==> src/rtl/alu_seq_pkg.sv <==
// alu_seq_pkg: shared types and helpers for alu_op_sequencer.
//   alu_op_e    - command opcode (ADD, SUB, MUL, DIV)
//   seq_state_e - sequencer FSM state
//   ONES_ZERO_* - the two one's-complement encodings of zero
//   lat_of()    - hold latency for an opcode, in cycles
package alu_seq_pkg;

    typedef enum logic [1:0] {
        ADD = 2'd0,
        SUB = 2'd1,
        MUL = 2'd2,
        DIV = 2'd3
    } alu_op_e;

    typedef enum logic [1:0] {
        IDLE = 2'd0,
        EXEC = 2'd1,
        DONE = 2'd2
    } seq_state_e;

    localparam logic [14:0] ONES_ZERO_POS = 15'h0000;
    localparam logic [14:0] ONES_ZERO_NEG = 15'h7FFF;

    // Add/sub is combinational and needs a single cycle; mult/div
    // latencies come from the instantiating block's parameters.
    function automatic logic [3:0] lat_of(alu_op_e op, int mul_lat, int div_lat);
        case (op)
            MUL:     lat_of = 4'(mul_lat);
            DIV:     lat_of = 4'(div_lat);
            default: lat_of = 4'd1;
        endcase
    endfunction

endpackage

==> src/rtl/ones_comp_add_sub.sv <==
// ones_comp_add_sub: one's-complement adder/subtractor with end-around carry.
//   x, y - operands
//   sub  - 1: x - y (adds ~y), 0: x + y
//   sum  - result; -0 is returned as produced
module ones_comp_add_sub #(
    parameter int NUM_BIT = 15
) (
    input  logic [NUM_BIT-1:0] x,
    input  logic [NUM_BIT-1:0] y,
    input  logic               sub,
    output logic [NUM_BIT-1:0] sum
);

    logic [NUM_BIT-1:0] y_eff;
    logic [NUM_BIT:0]   raw;

    assign y_eff = sub ? ~y : y;
    assign raw   = {1'b0, x} + {1'b0, y_eff};
    // Folding the carry back in cannot generate a second carry.
    assign sum   = raw[NUM_BIT-1:0] + {{(NUM_BIT-1){1'b0}}, raw[NUM_BIT]};

endmodule

==> src/rtl/ones_comp_div.sv <==
// ones_comp_div: one's-complement divider, 2*NUM_BIT-bit numerator.
//   num, den   - numerator / denominator
//   q, r       - quotient (truncated toward zero), remainder (sign of num)
//   uf_n, uf_d - operand was -0 and lost its sign converting to magnitude
// A zero denominator yields q=r=0; callers are expected to flag it.
module ones_comp_div #(
    parameter int NUM_BIT = 15
) (
    input  logic [2*NUM_BIT-1:0] num,
    input  logic [NUM_BIT-1:0]   den,
    output logic [NUM_BIT-1:0]   q,
    output logic [NUM_BIT-1:0]   r,
    output logic                 uf_n,
    output logic                 uf_d
);

    logic                 sn, sd;
    logic [2*NUM_BIT-2:0] mn, md, qf, rf;

    assign sn = num[2*NUM_BIT-1];
    assign sd = den[NUM_BIT-1];
    assign mn = sn ? ~num[2*NUM_BIT-2:0] : num[2*NUM_BIT-2:0];
    assign md = {{NUM_BIT{1'b0}}, (sd ? ~den[NUM_BIT-2:0] : den[NUM_BIT-2:0])};
    assign qf = (md == '0) ? '0 : mn / md;
    assign rf = (md == '0) ? '0 : mn % md;

    // Quotients beyond NUM_BIT-1 magnitude bits are truncated.
    assign q = (sn ^ sd) ? ~{1'b0, qf[NUM_BIT-2:0]} : {1'b0, qf[NUM_BIT-2:0]};
    assign r = sn ? ~{1'b0, rf[NUM_BIT-2:0]} : {1'b0, rf[NUM_BIT-2:0]};

    assign uf_n = sn && (mn == '0);
    assign uf_d = sd && (md == '0);

endmodule

==> src/rtl/ones_comp_mult.sv <==
// ones_comp_mult: one's-complement multiplier, 2*NUM_BIT-bit product.
//   x, y       - operands
//   p          - product, one's complement
//   uf_x, uf_y - operand was -0 and lost its sign converting to magnitude
module ones_comp_mult #(
    parameter int NUM_BIT = 15
) (
    input  logic [NUM_BIT-1:0]   x,
    input  logic [NUM_BIT-1:0]   y,
    output logic [2*NUM_BIT-1:0] p,
    output logic                 uf_x,
    output logic                 uf_y
);

    logic               sx, sy;
    logic [2*NUM_BIT-3:0] mx, my, pm;

    assign sx = x[NUM_BIT-1];
    assign sy = y[NUM_BIT-1];
    assign mx = {{(NUM_BIT-1){1'b0}}, (sx ? ~x[NUM_BIT-2:0] : x[NUM_BIT-2:0])};
    assign my = {{(NUM_BIT-1){1'b0}}, (sy ? ~y[NUM_BIT-2:0] : y[NUM_BIT-2:0])};
    assign pm = mx * my;
    assign p  = (sx ^ sy) ? ~{2'b00, pm} : {2'b00, pm};

    assign uf_x = sx && (mx == '0);
    assign uf_y = sy && (my == '0);

endmodule

==> src/rtl/alu_op_sequencer.sv <==
// alu_op_sequencer: single-issue controller sharing the one's-complement
// add/sub, multiply and divide units.
//   clk, rst_n         - clock, async active-low reset
//   cmd_valid/ready    - command handshake; cmd_op, cmd_a, cmd_b sampled on accept
//   rsp_valid/ready    - response handshake
//   rsp_hi, rsp_lo     - MUL product hi/lo, DIV quotient/remainder, ADD/SUB 0/sum
//   rsp_underflow      - active unit's -0 conversion flags
//   rsp_div_zero       - DIV by +0 or -0
//   busy               - not idle
module alu_op_sequencer
    import alu_seq_pkg::*;
#(
    parameter int NUM_BIT = 15,
    parameter int MUL_LAT = 2,
    parameter int DIV_LAT = 6
) (
    input  logic                 clk,
    input  logic                 rst_n,
    input  logic                 cmd_valid,
    output logic                 cmd_ready,
    input  logic [1:0]           cmd_op,
    input  logic [2*NUM_BIT-1:0] cmd_a,
    input  logic [NUM_BIT-1:0]   cmd_b,
    output logic                 rsp_valid,
    input  logic                 rsp_ready,
    output logic [NUM_BIT-1:0]   rsp_hi,
    output logic [NUM_BIT-1:0]   rsp_lo,
    output logic                 rsp_underflow,
    output logic                 rsp_div_zero,
    output logic                 busy
);

    if (MUL_LAT < 1 || MUL_LAT > 15) begin : g_bad_mul_lat
        $error("MUL_LAT must be within 1..15");
    end
    if (DIV_LAT < 1 || DIV_LAT > 15) begin : g_bad_div_lat
        $error("DIV_LAT must be within 1..15");
    end

    seq_state_e           state;
    logic [3:0]           cnt;
    alu_op_e              op_r;
    logic [2*NUM_BIT-1:0] a_r;
    logic [NUM_BIT-1:0]   b_r;
    logic                 dz_r;

    // Command decode at the accept edge.
    alu_op_e    cmd_op_e;
    logic       cmd_dz;
    logic [3:0] cmd_cnt;

    assign cmd_op_e = alu_op_e'(cmd_op);
    assign cmd_dz   = (cmd_op_e == DIV) && ((cmd_b == '0) || (&cmd_b));
    // A zero divisor skips the divider wait entirely.
    assign cmd_cnt  = cmd_dz ? 4'd0 : lat_of(cmd_op_e, MUL_LAT, DIV_LAT) - 4'd1;

    // Unit inputs: only the selected unit sees the operands.
    logic [NUM_BIT-1:0]   as_x, as_y, mu_x, mu_y, dv_den;
    logic [2*NUM_BIT-1:0] dv_num;
    logic                 as_sub;

    always_comb begin
        as_x   = '0;
        as_y   = '0;
        as_sub = 1'b0;
        mu_x   = '0;
        mu_y   = '0;
        dv_num = '0;
        dv_den = '0;
        if (state == EXEC) begin
            case (op_r)
                ADD, SUB: begin
                    as_x   = a_r[NUM_BIT-1:0];
                    as_y   = b_r;
                    as_sub = (op_r == SUB);
                end
                MUL: begin
                    mu_x = a_r[NUM_BIT-1:0];
                    mu_y = b_r;
                end
                default: begin
                    dv_num = a_r;
                    dv_den = b_r;
                end
            endcase
        end
    end

    logic [NUM_BIT-1:0]   as_sum, dv_q, dv_r;
    logic [2*NUM_BIT-1:0] mu_p;
    logic                 mu_uf_x, mu_uf_y, dv_uf_n, dv_uf_d;

    ones_comp_add_sub #(.NUM_BIT(NUM_BIT)) u_add_sub (
        .x(as_x), .y(as_y), .sub(as_sub), .sum(as_sum)
    );

    ones_comp_mult #(.NUM_BIT(NUM_BIT)) u_mult (
        .x(mu_x), .y(mu_y), .p(mu_p), .uf_x(mu_uf_x), .uf_y(mu_uf_y)
    );

    ones_comp_div #(.NUM_BIT(NUM_BIT)) u_div (
        .num(dv_num), .den(dv_den), .q(dv_q), .r(dv_r), .uf_n(dv_uf_n), .uf_d(dv_uf_d)
    );

    // Result selection for the capture cycle.
    logic [NUM_BIT-1:0] res_hi, res_lo;
    logic               res_uf;

    always_comb begin
        res_hi = '0;
        res_lo = '0;
        res_uf = 1'b0;
        case (op_r)
            ADD, SUB: res_lo = as_sum;
            MUL: begin
                res_hi = mu_p[2*NUM_BIT-1:NUM_BIT];
                res_lo = mu_p[NUM_BIT-1:0];
                res_uf = mu_uf_x | mu_uf_y;
            end
            default: begin
                if (!dz_r) begin
                    res_hi = dv_q;
                    res_lo = dv_r;
                    res_uf = dv_uf_n | dv_uf_d;
                end
            end
        endcase
    end

    always_ff @(posedge clk or negedge rst_n) begin
        if (!rst_n) begin
            state         <= IDLE;
            cnt           <= '0;
            op_r          <= ADD;
            a_r           <= '0;
            b_r           <= '0;
            dz_r          <= 1'b0;
            cmd_ready     <= 1'b0;
            rsp_valid     <= 1'b0;
            rsp_hi        <= '0;
            rsp_lo        <= '0;
            rsp_underflow <= 1'b0;
            rsp_div_zero  <= 1'b0;
            busy          <= 1'b0;
        end else begin
            case (state)
                IDLE: begin
                    cmd_ready <= 1'b1;
                    if (cmd_valid && cmd_ready) begin
                        op_r      <= cmd_op_e;
                        a_r       <= cmd_a;
                        b_r       <= cmd_b;
                        dz_r      <= cmd_dz;
                        cnt       <= cmd_cnt;
                        cmd_ready <= 1'b0;
                        busy      <= 1'b1;
                        state     <= EXEC;
                    end
                end
                EXEC: begin
                    if (cnt == '0) begin
                        rsp_hi        <= res_hi;
                        rsp_lo        <= res_lo;
                        rsp_underflow <= res_uf;
                        rsp_div_zero  <= dz_r;
                        rsp_valid     <= 1'b1;
                        state         <= DONE;
                    end else begin
                        cnt <= cnt - 4'd1;
                    end
                end
                DONE: begin
                    // cmd_ready rises with the return to IDLE, so a waiting
                    // command is taken one cycle after the response leaves.
                    if (rsp_ready) begin
                        rsp_valid <= 1'b0;
                        busy      <= 1'b0;
                        cmd_ready <= 1'b1;
                        state     <= IDLE;
                    end
                end
                default: state <= IDLE;
            endcase
        end
    end

endmodule

==> config.mk <==
export PLATFORM = ihp-sg13g2
export DESIGN_NAME = alu_op_sequencer
export DESIGN_NICKNAME = d
export VERILOG_FILES = /design/src/rtl/alu_seq_pkg.sv /design/src/rtl/ones_comp_add_sub.sv /design/src/rtl/ones_comp_div.sv /design/src/rtl/ones_comp_mult.sv /design/src/rtl/alu_op_sequencer.sv
export SDC_FILE = /design/constraint.sdc
export NUM_CORES = 2
export LEC_CHECK = 0
export ABC_CLOCK_PERIOD_IN_PS = 69600
export BUFFER_PORTS_ARGS = -buffer_cell sg13g2_buf_2
export CORE_ASPECT_RATIO = 0.6
export CORE_MARGIN = 20
export CORE_UTILIZATION = 60
export DETAILED_ROUTE_END_ITERATION = 6
export GPL_TIMING_DRIVEN = 1
export PLACE_DENSITY_LB_ADDON = 0.1
export SETUP_SLACK_MARGIN = 0.2
export SLEW_MARGIN = 0
export SYNTH_ARGS = -nofsm -noshare
export SYNTH_HDL_FRONTEND = slang
export SYNTH_SLANG_ARGS = --single-unit
==> constraint.sdc <==
create_clock -name clk -period 69.6 [get_ports clk]
set_input_delay 3.48 -clock clk [delete_from_list [all_inputs] [get_ports clk]]
set_output_delay 3.48 -clock clk [all_outputs]
set_load 0.05 [all_outputs]
==> ihp-sg13g2_excerpts/config.mk <==
# From ihp-sg13g2/config.mk (excerpt)
# The design's config.mk overrides what is set with ?=.
export DONT_USE_CELLS += \
sg13g2_lgcp_1 \
sg13g2_sighold \
sg13g2_slgcp_1 \
sg13g2_dfrbp_2
export MIN_ROUTING_LAYER    ?= Metal2
export MAX_ROUTING_LAYER    ?= Metal5
==> ihp-sg13g2_excerpts/tech.lef <==
# From ihp-sg13g2/lef/sg13g2_tech.lef (excerpt)
LAYER Metal2
  TYPE ROUTING ;
  DIRECTION VERTICAL ;
  PITCH 0.48 ;
  WIDTH 0.20 ;
END Metal2
LAYER Metal3
  TYPE ROUTING ;
  DIRECTION HORIZONTAL ;
  PITCH 0.42 ;
  WIDTH 0.20 ;
END Metal3
LAYER Metal4
  TYPE ROUTING ;
  DIRECTION VERTICAL ;
  PITCH 0.48 ;
  WIDTH 0.20 ;
END Metal4
LAYER Metal5
  TYPE ROUTING ;
  DIRECTION HORIZONTAL ;
  PITCH 0.42 ;
  WIDTH 0.20 ;
END Metal5
# From ihp-sg13g2/lef/sg13g2_stdcell.lef (excerpt)
SITE CoreSite
  CLASS CORE ;
  SIZE 0.48 BY 3.78 ;
END CoreSite
==> ihp-sg13g2_excerpts/setRC.tcl <==
# From ihp-sg13g2/setRC.tcl (excerpt)
# kohm/um and pF/um, for estimates until the routed wires are extracted.
set_layer_rc -layer Metal2 -resistance 2.53519E-03 -capacitance 1.69121E-04
set_layer_rc -layer Metal3 -resistance 1.54329E-03 -capacitance 1.82832E-04
set_layer_rc -layer Metal4 -resistance 6.31424E-04 -capacitance 1.66454E-04
set_layer_rc -layer Metal5 -resistance 6.84051E-04 -capacitance 8.57431E-05
set_wire_rc -signal -resistance 2.07259E-03 -capacitance 1.73072E-04
set_wire_rc -clock -resistance 2.48603E-03 -capacitance 1.44812E-04
==> ihp-sg13g2_excerpts/cells.lib <==
/* An excerpt, not the whole library; the values are those that the flow read. It holds, for a
   selection of cell families, the type with the most total area after synthesis. Some cells of the
   worst setup path after synthesis are included. Some of that path's arcs have their delay table,
   in full. Everything else is left out. */
/* ihp-sg13g2/lib/sg13g2_stdcell_typ_1p20V_25C.lib */
library (sg13g2_stdcell_typ_1p20V_25C) {
  delay_model : table_lookup;
  capacitive_load_unit (1,pf);
  leakage_power_unit : "1pW";
  time_unit : "1ns";
  voltage_unit : "1V";
  input_threshold_pct_fall : 50;
  input_threshold_pct_rise : 50;
  nom_temperature : 25;
  nom_voltage : 1.2;
  output_threshold_pct_fall : 50;
  output_threshold_pct_rise : 50;
  slew_lower_threshold_pct_fall : 20;
  slew_lower_threshold_pct_rise : 20;
  slew_upper_threshold_pct_fall : 80;
  slew_upper_threshold_pct_rise : 80;
  operating_conditions (sg13g2_stdcell_typ_1p20V_25C) {
    process : 1;
    temperature : 25;
    voltage : 1.2;
  }
  lu_table_template (TIMING_DELAY_7x7ds1) {
    variable_1 : input_net_transition;
    variable_2 : total_output_net_capacitance;
  }
  cell (sg13g2_nand2_1) {
    area : 7.2576;
    cell_leakage_power : 81.2456;
    pin (Y) {
      direction : "output";
      function : "!(A*B)";
      max_capacitance : 0.3;
    }
    pin (A) {
      direction : "input";
      capacitance : 0.00288593;
    }
    pin (B) {
      direction : "input";
      capacitance : 0.00297812;
    }
  }
  cell (sg13g2_nand4_1) {
    area : 10.8864;
    pin (Y) {
      direction : "output";
      function : "!(A*B*C*D)";
      max_capacitance : 0.3;
      timing () {
        related_pin : "C";
        timing_sense : negative_unate;
        timing_type : combinational;
        cell_fall (TIMING_DELAY_7x7ds1) {
          index_1 ("0.0186, 0.0966, 0.174, 0.3294, 0.6408, 1.263, 2.5074");
          index_2 ("0.001, 0.0234, 0.039, 0.0648, 0.108, 0.18, 0.3");
          values ( \
            "0.0791897, 0.257114, 0.379621, 0.581898, 0.920276, 1.48483, 2.42468", \
            "0.10484, 0.287102, 0.410026, 0.612881, 0.951772, 1.51633, 2.45636", \
            "0.122763, 0.31317, 0.436788, 0.639716, 0.978718, 1.5433, 2.48382", \
            "0.149237, 0.359991, 0.487556, 0.692292, 1.03187, 1.59691, 2.53813", \
            "0.184844, 0.43981, 0.57861, 0.793643, 1.13878, 1.70466, 2.64554", \
            "0.231357, 0.56474, 0.728882, 0.968928, 1.3381, 1.91894, 2.86522", \
            "0.305536, 0.750595, 0.96008, 1.24848, 1.67121, 2.30329, 3.28792" \
          );
        }
      }
    }
    pin (A) {
      direction : "input";
      capacitance : 0.00287103;
    }
    pin (B) {
      direction : "input";
      capacitance : 0.00301034;
    }
    pin (C) {
      direction : "input";
      capacitance : 0.00302907;
    }
    pin (D) {
      direction : "input";
      capacitance : 0.00299934;
    }
  }
  cell (sg13g2_nor2_1) {
    area : 7.2576;
    cell_leakage_power : 82.9235;
    pin (Y) {
      direction : "output";
      function : "!(A+B)";
      max_capacitance : 0.3;
    }
    pin (A) {
      direction : "input";
      capacitance : 0.00304068;
    }
    pin (B) {
      direction : "input";
      capacitance : 0.00291906;
    }
  }
  cell (sg13g2_o21ai_1) {
    area : 9.072;
    cell_leakage_power : 126.64;
    pin (Y) {
      direction : "output";
      function : "!((A1+A2)*B1)";
      max_capacitance : 0.3;
      timing () {
        related_pin : "A1";
        timing_sense : negative_unate;
        timing_type : combinational;
        cell_rise (TIMING_DELAY_7x7ds1) {
          index_1 ("0.0186, 0.0966, 0.174, 0.3294, 0.6408, 1.263, 2.5074");
          index_2 ("0.001, 0.0234, 0.039, 0.0648, 0.108, 0.18, 0.3");
          values ( \
            "0.0668415, 0.223627, 0.330984, 0.508018, 0.804765, 1.29807, 2.12143", \
            "0.0953483, 0.256032, 0.363672, 0.540956, 0.837477, 1.33134, 2.15476", \
            "0.113884, 0.283765, 0.391799, 0.569293, 0.86581, 1.36012, 2.18272", \
            "0.14018, 0.334521, 0.447091, 0.626565, 0.923634, 1.41808, 2.24234", \
            "0.177062, 0.419033, 0.545726, 0.737104, 1.04045, 1.5361, 2.35958", \
            "0.230108, 0.545586, 0.69841, 0.92049, 1.25197, 1.76604, 2.59242", \
            "0.311662, 0.729801, 0.929623, 1.20332, 1.59581, 2.17108, 3.04503" \
          );
        }
      }
    }
    pin (A1) {
      direction : "input";
      capacitance : 0.00337155;
    }
    pin (A2) {
      direction : "input";
      capacitance : 0.0033406;
    }
    pin (B1) {
      direction : "input";
      capacitance : 0.00320963;
    }
  }
  cell (sg13g2_xnor2_1) {
    area : 14.5152;
    cell_leakage_power : 194.767;
    pin (Y) {
      direction : "output";
      function : "!(A^B)";
      max_capacitance : 0.3;
    }
    pin (A) {
      direction : "input";
      capacitance : 0.00562179;
    }
    pin (B) {
      direction : "input";
      capacitance : 0.00508831;
    }
  }
}
# The excerpt's cells in the synthesized netlist
[synth_cell_usage] cell="xnor2_1" n=851 total_area_um2=12352.4
[synth_cell_usage] cell="o21ai_1" n=785 total_area_um2=7121.5
[synth_cell_usage] cell="nor2_1" n=899 total_area_um2=6524.6
[synth_cell_usage] cell="nand2_1" n=714 total_area_um2=5181.9
[synth_cell_usage] cell="nand4_1" n=73 total_area_um2=794.7
[synth_cell_usage] cell="other types (43)" n=4336 total_area_um2=53576.4
[synth_cell_usage] cell="total" n=7658 total_area_um2=85551.6

# Slew, load and delay along the worst setup path after synthesis
# OpenSTA, ideal clock, no wires.
[synth_path_start] path_type="flip-flop to flip-flop" launch_clock_arrival_ns=0.0000
[synth_path_arcs] cell="dfrbpq_1" pins="CLK->Q" edges="rise->rise" input_transition_ns=0.0000 load_pF=0.0173 cell_delay_ns=0.1948 out_arrival_ns=0.1948
[synth_path_arcs] cell="buf_16" pins="A->X" edges="rise->rise" input_transition_ns=0.0798 load_pF=0.0482 cell_delay_ns=0.0950 out_arrival_ns=0.2898
[synth_path_arcs] cell="and4_1" pins="B->X" edges="rise->rise" input_transition_ns=0.0286 load_pF=0.0031 cell_delay_ns=0.1391 out_arrival_ns=0.4289
[synth_path_arcs] cell="a22oi_1" pins="A1->Y" edges="rise->fall" input_transition_ns=0.0395 load_pF=0.0022 cell_delay_ns=0.0583 out_arrival_ns=0.4872
[synth_path_arcs] cell="buf_1" pins="A->X" edges="fall->fall" input_transition_ns=0.0594 load_pF=0.0060 cell_delay_ns=0.0824 out_arrival_ns=0.5696
[synth_path_arcs] cell="buf_4" pins="A->X" edges="fall->fall" input_transition_ns=0.0302 load_pF=0.0307 cell_delay_ns=0.0886 out_arrival_ns=0.6583
[synth_path_arcs] cell="o21ai_1" pins="A1->Y" edges="fall->rise" input_transition_ns=0.0383 load_pF=0.0039 cell_delay_ns=0.0942 out_arrival_ns=0.7524
[synth_path_arcs] cell="buf_4" pins="A->X" edges="rise->rise" input_transition_ns=0.0814 load_pF=0.0183 cell_delay_ns=0.1187 out_arrival_ns=0.8712
[synth_path_arcs] cell="nand4_1" pins="C->Y" edges="rise->fall" input_transition_ns=0.0379 load_pF=0.0036 cell_delay_ns=0.1059 out_arrival_ns=0.9771
[synth_path_arcs] cell="buf_4" pins="A->X" edges="fall->fall" input_transition_ns=0.0800 load_pF=0.0236 cell_delay_ns=0.1078 out_arrival_ns=1.0848
[synth_path_arcs] cell="a21o_1" pins="A2->X" edges="fall->fall" input_transition_ns=0.0347 load_pF=0.0084 cell_delay_ns=0.1284 out_arrival_ns=1.2132
[synth_path_arcs] cell="buf_8" pins="A->X" edges="fall->fall" input_transition_ns=0.0437 load_pF=0.0172 cell_delay_ns=0.0807 out_arrival_ns=1.2940
[synth_path_arcs] cell="[286 not listed]"
[synth_path_arcs] cell="o21ai_1" pins="A1->Y" edges="fall->rise" input_transition_ns=0.0244 load_pF=0.0031 cell_delay_ns=0.0837 out_arrival_ns=31.2462
[synth_path_arcs] cell="a21oi_1" pins="A2->Y" edges="rise->fall" input_transition_ns=0.0699 load_pF=0.0032 cell_delay_ns=0.0723 out_arrival_ns=31.3185
[synth_path_arcs] cell="o21ai_1" pins="A2->Y" edges="fall->rise" input_transition_ns=0.0480 load_pF=0.0039 cell_delay_ns=0.0900 out_arrival_ns=31.4085
[synth_path_arcs] cell="buf_4" pins="A->X" edges="rise->rise" input_transition_ns=0.0787 load_pF=0.0185 cell_delay_ns=0.1174 out_arrival_ns=31.5259
[synth_path_arcs] cell="a21o_1" pins="A2->X" edges="rise->rise" input_transition_ns=0.0380 load_pF=0.0039 cell_delay_ns=0.1020 out_arrival_ns=31.6279
[synth_path_arcs] cell="buf_4" pins="A->X" edges="rise->rise" input_transition_ns=0.0342 load_pF=0.0153 cell_delay_ns=0.0909 out_arrival_ns=31.7188
[synth_path_arcs] cell="nand2_2" pins="B->Y" edges="rise->fall" input_transition_ns=0.0333 load_pF=0.0225 cell_delay_ns=0.0860 out_arrival_ns=31.8048
[synth_path_arcs] cell="buf_16" pins="A->X" edges="fall->fall" input_transition_ns=0.0802 load_pF=0.0413 cell_delay_ns=0.0996 out_arrival_ns=31.9044
[synth_path_arcs] cell="nand2_1" pins="A->Y" edges="fall->rise" input_transition_ns=0.0257 load_pF=0.0052 cell_delay_ns=0.0371 out_arrival_ns=31.9415
[synth_path_arcs] cell="xor2_1" pins="B->X" edges="rise->rise" input_transition_ns=0.0387 load_pF=0.0051 cell_delay_ns=0.1066 out_arrival_ns=32.0480
[synth_path_arcs] cell="mux2_1" pins="S->X" edges="rise->fall" input_transition_ns=0.0798 load_pF=0.0030 cell_delay_ns=0.1706 out_arrival_ns=32.2186
[synth_path_arcs] cell="a22oi_1" pins="B2->Y" edges="fall->rise" input_transition_ns=0.0360 load_pF=0.0014 cell_delay_ns=0.0575 out_arrival_ns=32.2761
[synth_path_end] arrival_ns=32.2761 t_required_ns=69.4731 setup_slack_ns=37.1970

==> impl_metrics.ini <==
[run_status]
status = finished with violations
violations = max-fanout violations

[synth]
synth_comb_area_leader = simple AND/OR/NAND/NOR gates
synth-seq-cells = 89
synthSimpleGateAreaFrac_pct = 31.01
synth_compound_area_share_pct = 23.60
synth_warnings = 1
synth_nets = 7709
synth_top_cell_area_share_pct = 14.44
synthTopCellsByCount = nor2_1 (899), xnor2_1 (851), o21ai_1 (785)
syn_area_per_cell_um2 = 11.17
syn_inst = 7658
synthMuxAreaShare_pct = 3.048
synth_seq_area_share_pct = 5.096
synth_ff_type = dfrbpq_1
yosys.area.top_type = xnor2_1
synth_most_common_cell = nor2_1
synth_xor_area_share_pct = 17.70
synth_cell_type_count = 48
syn_area_mm2 = 0.08556
synthTopCellsByArea = xnor2_1 (14%), o21ai_1 (8.3%), nor2_1 (7.6%), nand2_1 (6.1%), a21oi_1 (5.8%)

[grt]
grt_usage_pct = 18.89
grt_pass1_vias = 50370
antenna_found_initial = 0
grt_pass1_wl_um = 382000
gr-total-overflow = 0
grt_max_degree = 17

[timing]
rsz0062_at_grt = false
finalWorstSetupSlack_ns = 23.48
finalMaxSlewViolations = 0
totalNegativeSetupSlack_ns = 0
fin_crit_sh_pct = 66.27
fin_crit_ns = 46.12
drv_fanout = 1
clock_skew_ns = 0.009337
worstMarginPinSlew_ns = 1.027
slew_headroom_pct = 59.06
max_freq_ghz = 0.02168
whs_ns = 0.2828
finalHoldViolations = 0
final-setup-viol-count = 0

[cts]
htreeDepth = 4
cts_buffer_depth = 2
clkSlewWorstSetupHoldPaths_ns = 0.03
cts_hold_buf = 0
ctsResizeCount = 0
clock-sinks = 89
cts_tree = built
cts_root_buf = buf_16
clock_latency_ns = 0.24
cts_inserted_buffers = 17
postCtsSetupBuffers = 0

[setup_path]
crit_path_top_delay_cell = nor2_1
worst_ep_arrival_time_ns = 46.22
path_max_fanout = 8
cp-end-kind = register
max_stage_delay_ns = 0.75
cp.required_ns = 69.70
critPathLaunchType = register
critPathKind = reg2reg
r2r_setup_slack_ns = 23.48
cp_common_cell = o21ai_1

[cells_and_area]
syn2layout_area_growth_pct = -11.61
fin_nets = 7212
utilization_pct = 54.03
drive_above_1_share_pct = 4.410
fillerInstances = 8747
diodes = 0

[drt]
wl_metal2_um = 90310
drt-initial-drc-count = 4500
drcViolationCount = 0
routedWlPerCell_um = 37.43
ant_nets = 0
wirelength_um = 268200
wl_metal3_um = 146200
dr.pass1.iters = 5
vias = 52750
wl_metal4_um = 19510
viasPerCell = 7.362

[floorplan]
taps = 0
fp.dieW_um = 527.5
rows = 76
initial_utilization_pct = 61.13
fp.dieH_um = 332.5
coreArea_mm2 = 0.1400
io_pins = 86
dieArea_mm2 = 0.1754

[min_path]
hp-class = reg2reg

[placed_design]
hpwl_um = 227800
gp_congestion = 0.6361
pre_cts_slack_ns = 25.93
io_buffer_count = 85

[run]
maxCapViolCount = 0
-- worst paths after layout --
path / startpoint / endpoint / cells past startpoint
min reg2reg: rsp_lo[14]$_DFFE_PN0P_ / rsp_lo[14]$_DFFE_PN0P_ / 2
max in group asynchronous: rst_n / b_r[9]$_DFFE_PN0P_ / 6
min: rsp_lo[14]$_DFFE_PN0P_ / rsp_lo[14]$_DFFE_PN0P_ / 2
max: b_r[14]$_DFFE_PN0P_ / rsp_lo[5]$_DFFE_PN0P_ / 226
min in group asynchronous: rst_n / rsp_hi[0]$_DFFE_PN0P_ / 2
max reg2reg: b_r[14]$_DFFE_PN0P_ / rsp_lo[5]$_DFFE_PN0P_ / 226
-- flip-flops by register name, indices dropped and copies added (netlist names), 2 cells and up --
name / cells
cnt: 4
rsp_hi: 15
state: 2
a_r: 30
rsp_lo: 15
b_r: 15
op_r: 2
-- stage by stage --
stage	area, µm²	instances
finish	75620	7166
global route	75620	7166
CTS	75620	7166
detailed placement	74810	7142
global placement	74810	7142
floorplan	85560	7658
-- worst max-delay path: cells and delay by family (launching register included) --
family | cells | cell delay (ns)
compound gates | 125 | 26.19
buf+inv | 20 | 4.08
flops | 1 | 0.20
simple gates | 63 | 11.46
xor+xnor | 13 | 2.97
mux | 5 | 1.04
-- metal layers --
metal	global-route usage, %	up-vias	share of wire, %
Metal5	2.483	-	4.6
Metal4	1.285	528	7.3
Metal3	38.72	3011	54
Metal2	31.99	24670	34
Metal1	-	24550	-
-- placed cells by master, fill, tap and decap left out, types with 14 or more instances in the layout --
| cell | n |
|---|---|
| nor2_1 | 899 |
| xnor2_1 | 851 |
| o21ai_1 | 785 |
| nand2_1 | 714 |
| buf_1 | 544 |
| a21oi_1 | 543 |
| nand3_1 | 271 |
| inv_1 | 231 |
| a21o_1 | 202 |
| xor2_1 | 192 |
| nor3_1 | 191 |
| and2_1 | 187 |
| a221oi_1 | 183 |
| a22oi_1 | 170 |
| nand2b_1 | 160 |
| mux2_1 | 135 |
| dfrbpq_1 | 89 |
| or2_1 | 86 |
| buf_2 | 85 |
| nand4_1 | 73 |
| nor2b_1 | 72 |
| nor4_1 | 72 |
| a21oi_2 | 62 |
| or3_1 | 50 |
| and3_1 | 49 |
| nand3b_1 | 40 |
| and4_1 | 33 |
| or4_1 | 27 |
| nor4_2 | 25 |
| nand2_2 | 21 |
| nor2_2 | 21 |
| and3_2 | 19 |
| buf_16 | 17 |
| nor3_2 | 14 |
-- kinds of logic after synthesis --
family                 count (synthesis)
AO/OA/AOI/OAI                       1957
XOR/XNOR                            1043
buffers and inverters               1375
flip-flops                            89
multiplexers                         142
AND/OR/NAND/NOR                     3052
-- area by class of cell --
class | count | area [µm²] | area share [%]
repair buffers | 629 | 4719 | 6.241
inverters | 230 | 1266 | 1.675
flip-flops and latches | 89 | 4360 | 5.765
clock inverters | 7 | 38.10 | 0.05039
multi-input cells | 6194 | 64470 | 85.25
clock buffers | 17 | 771.1 | 1.020
Power is not shown: default switching activity piles up to over one toggle a cycle in this logic, so the estimate is an artifact.
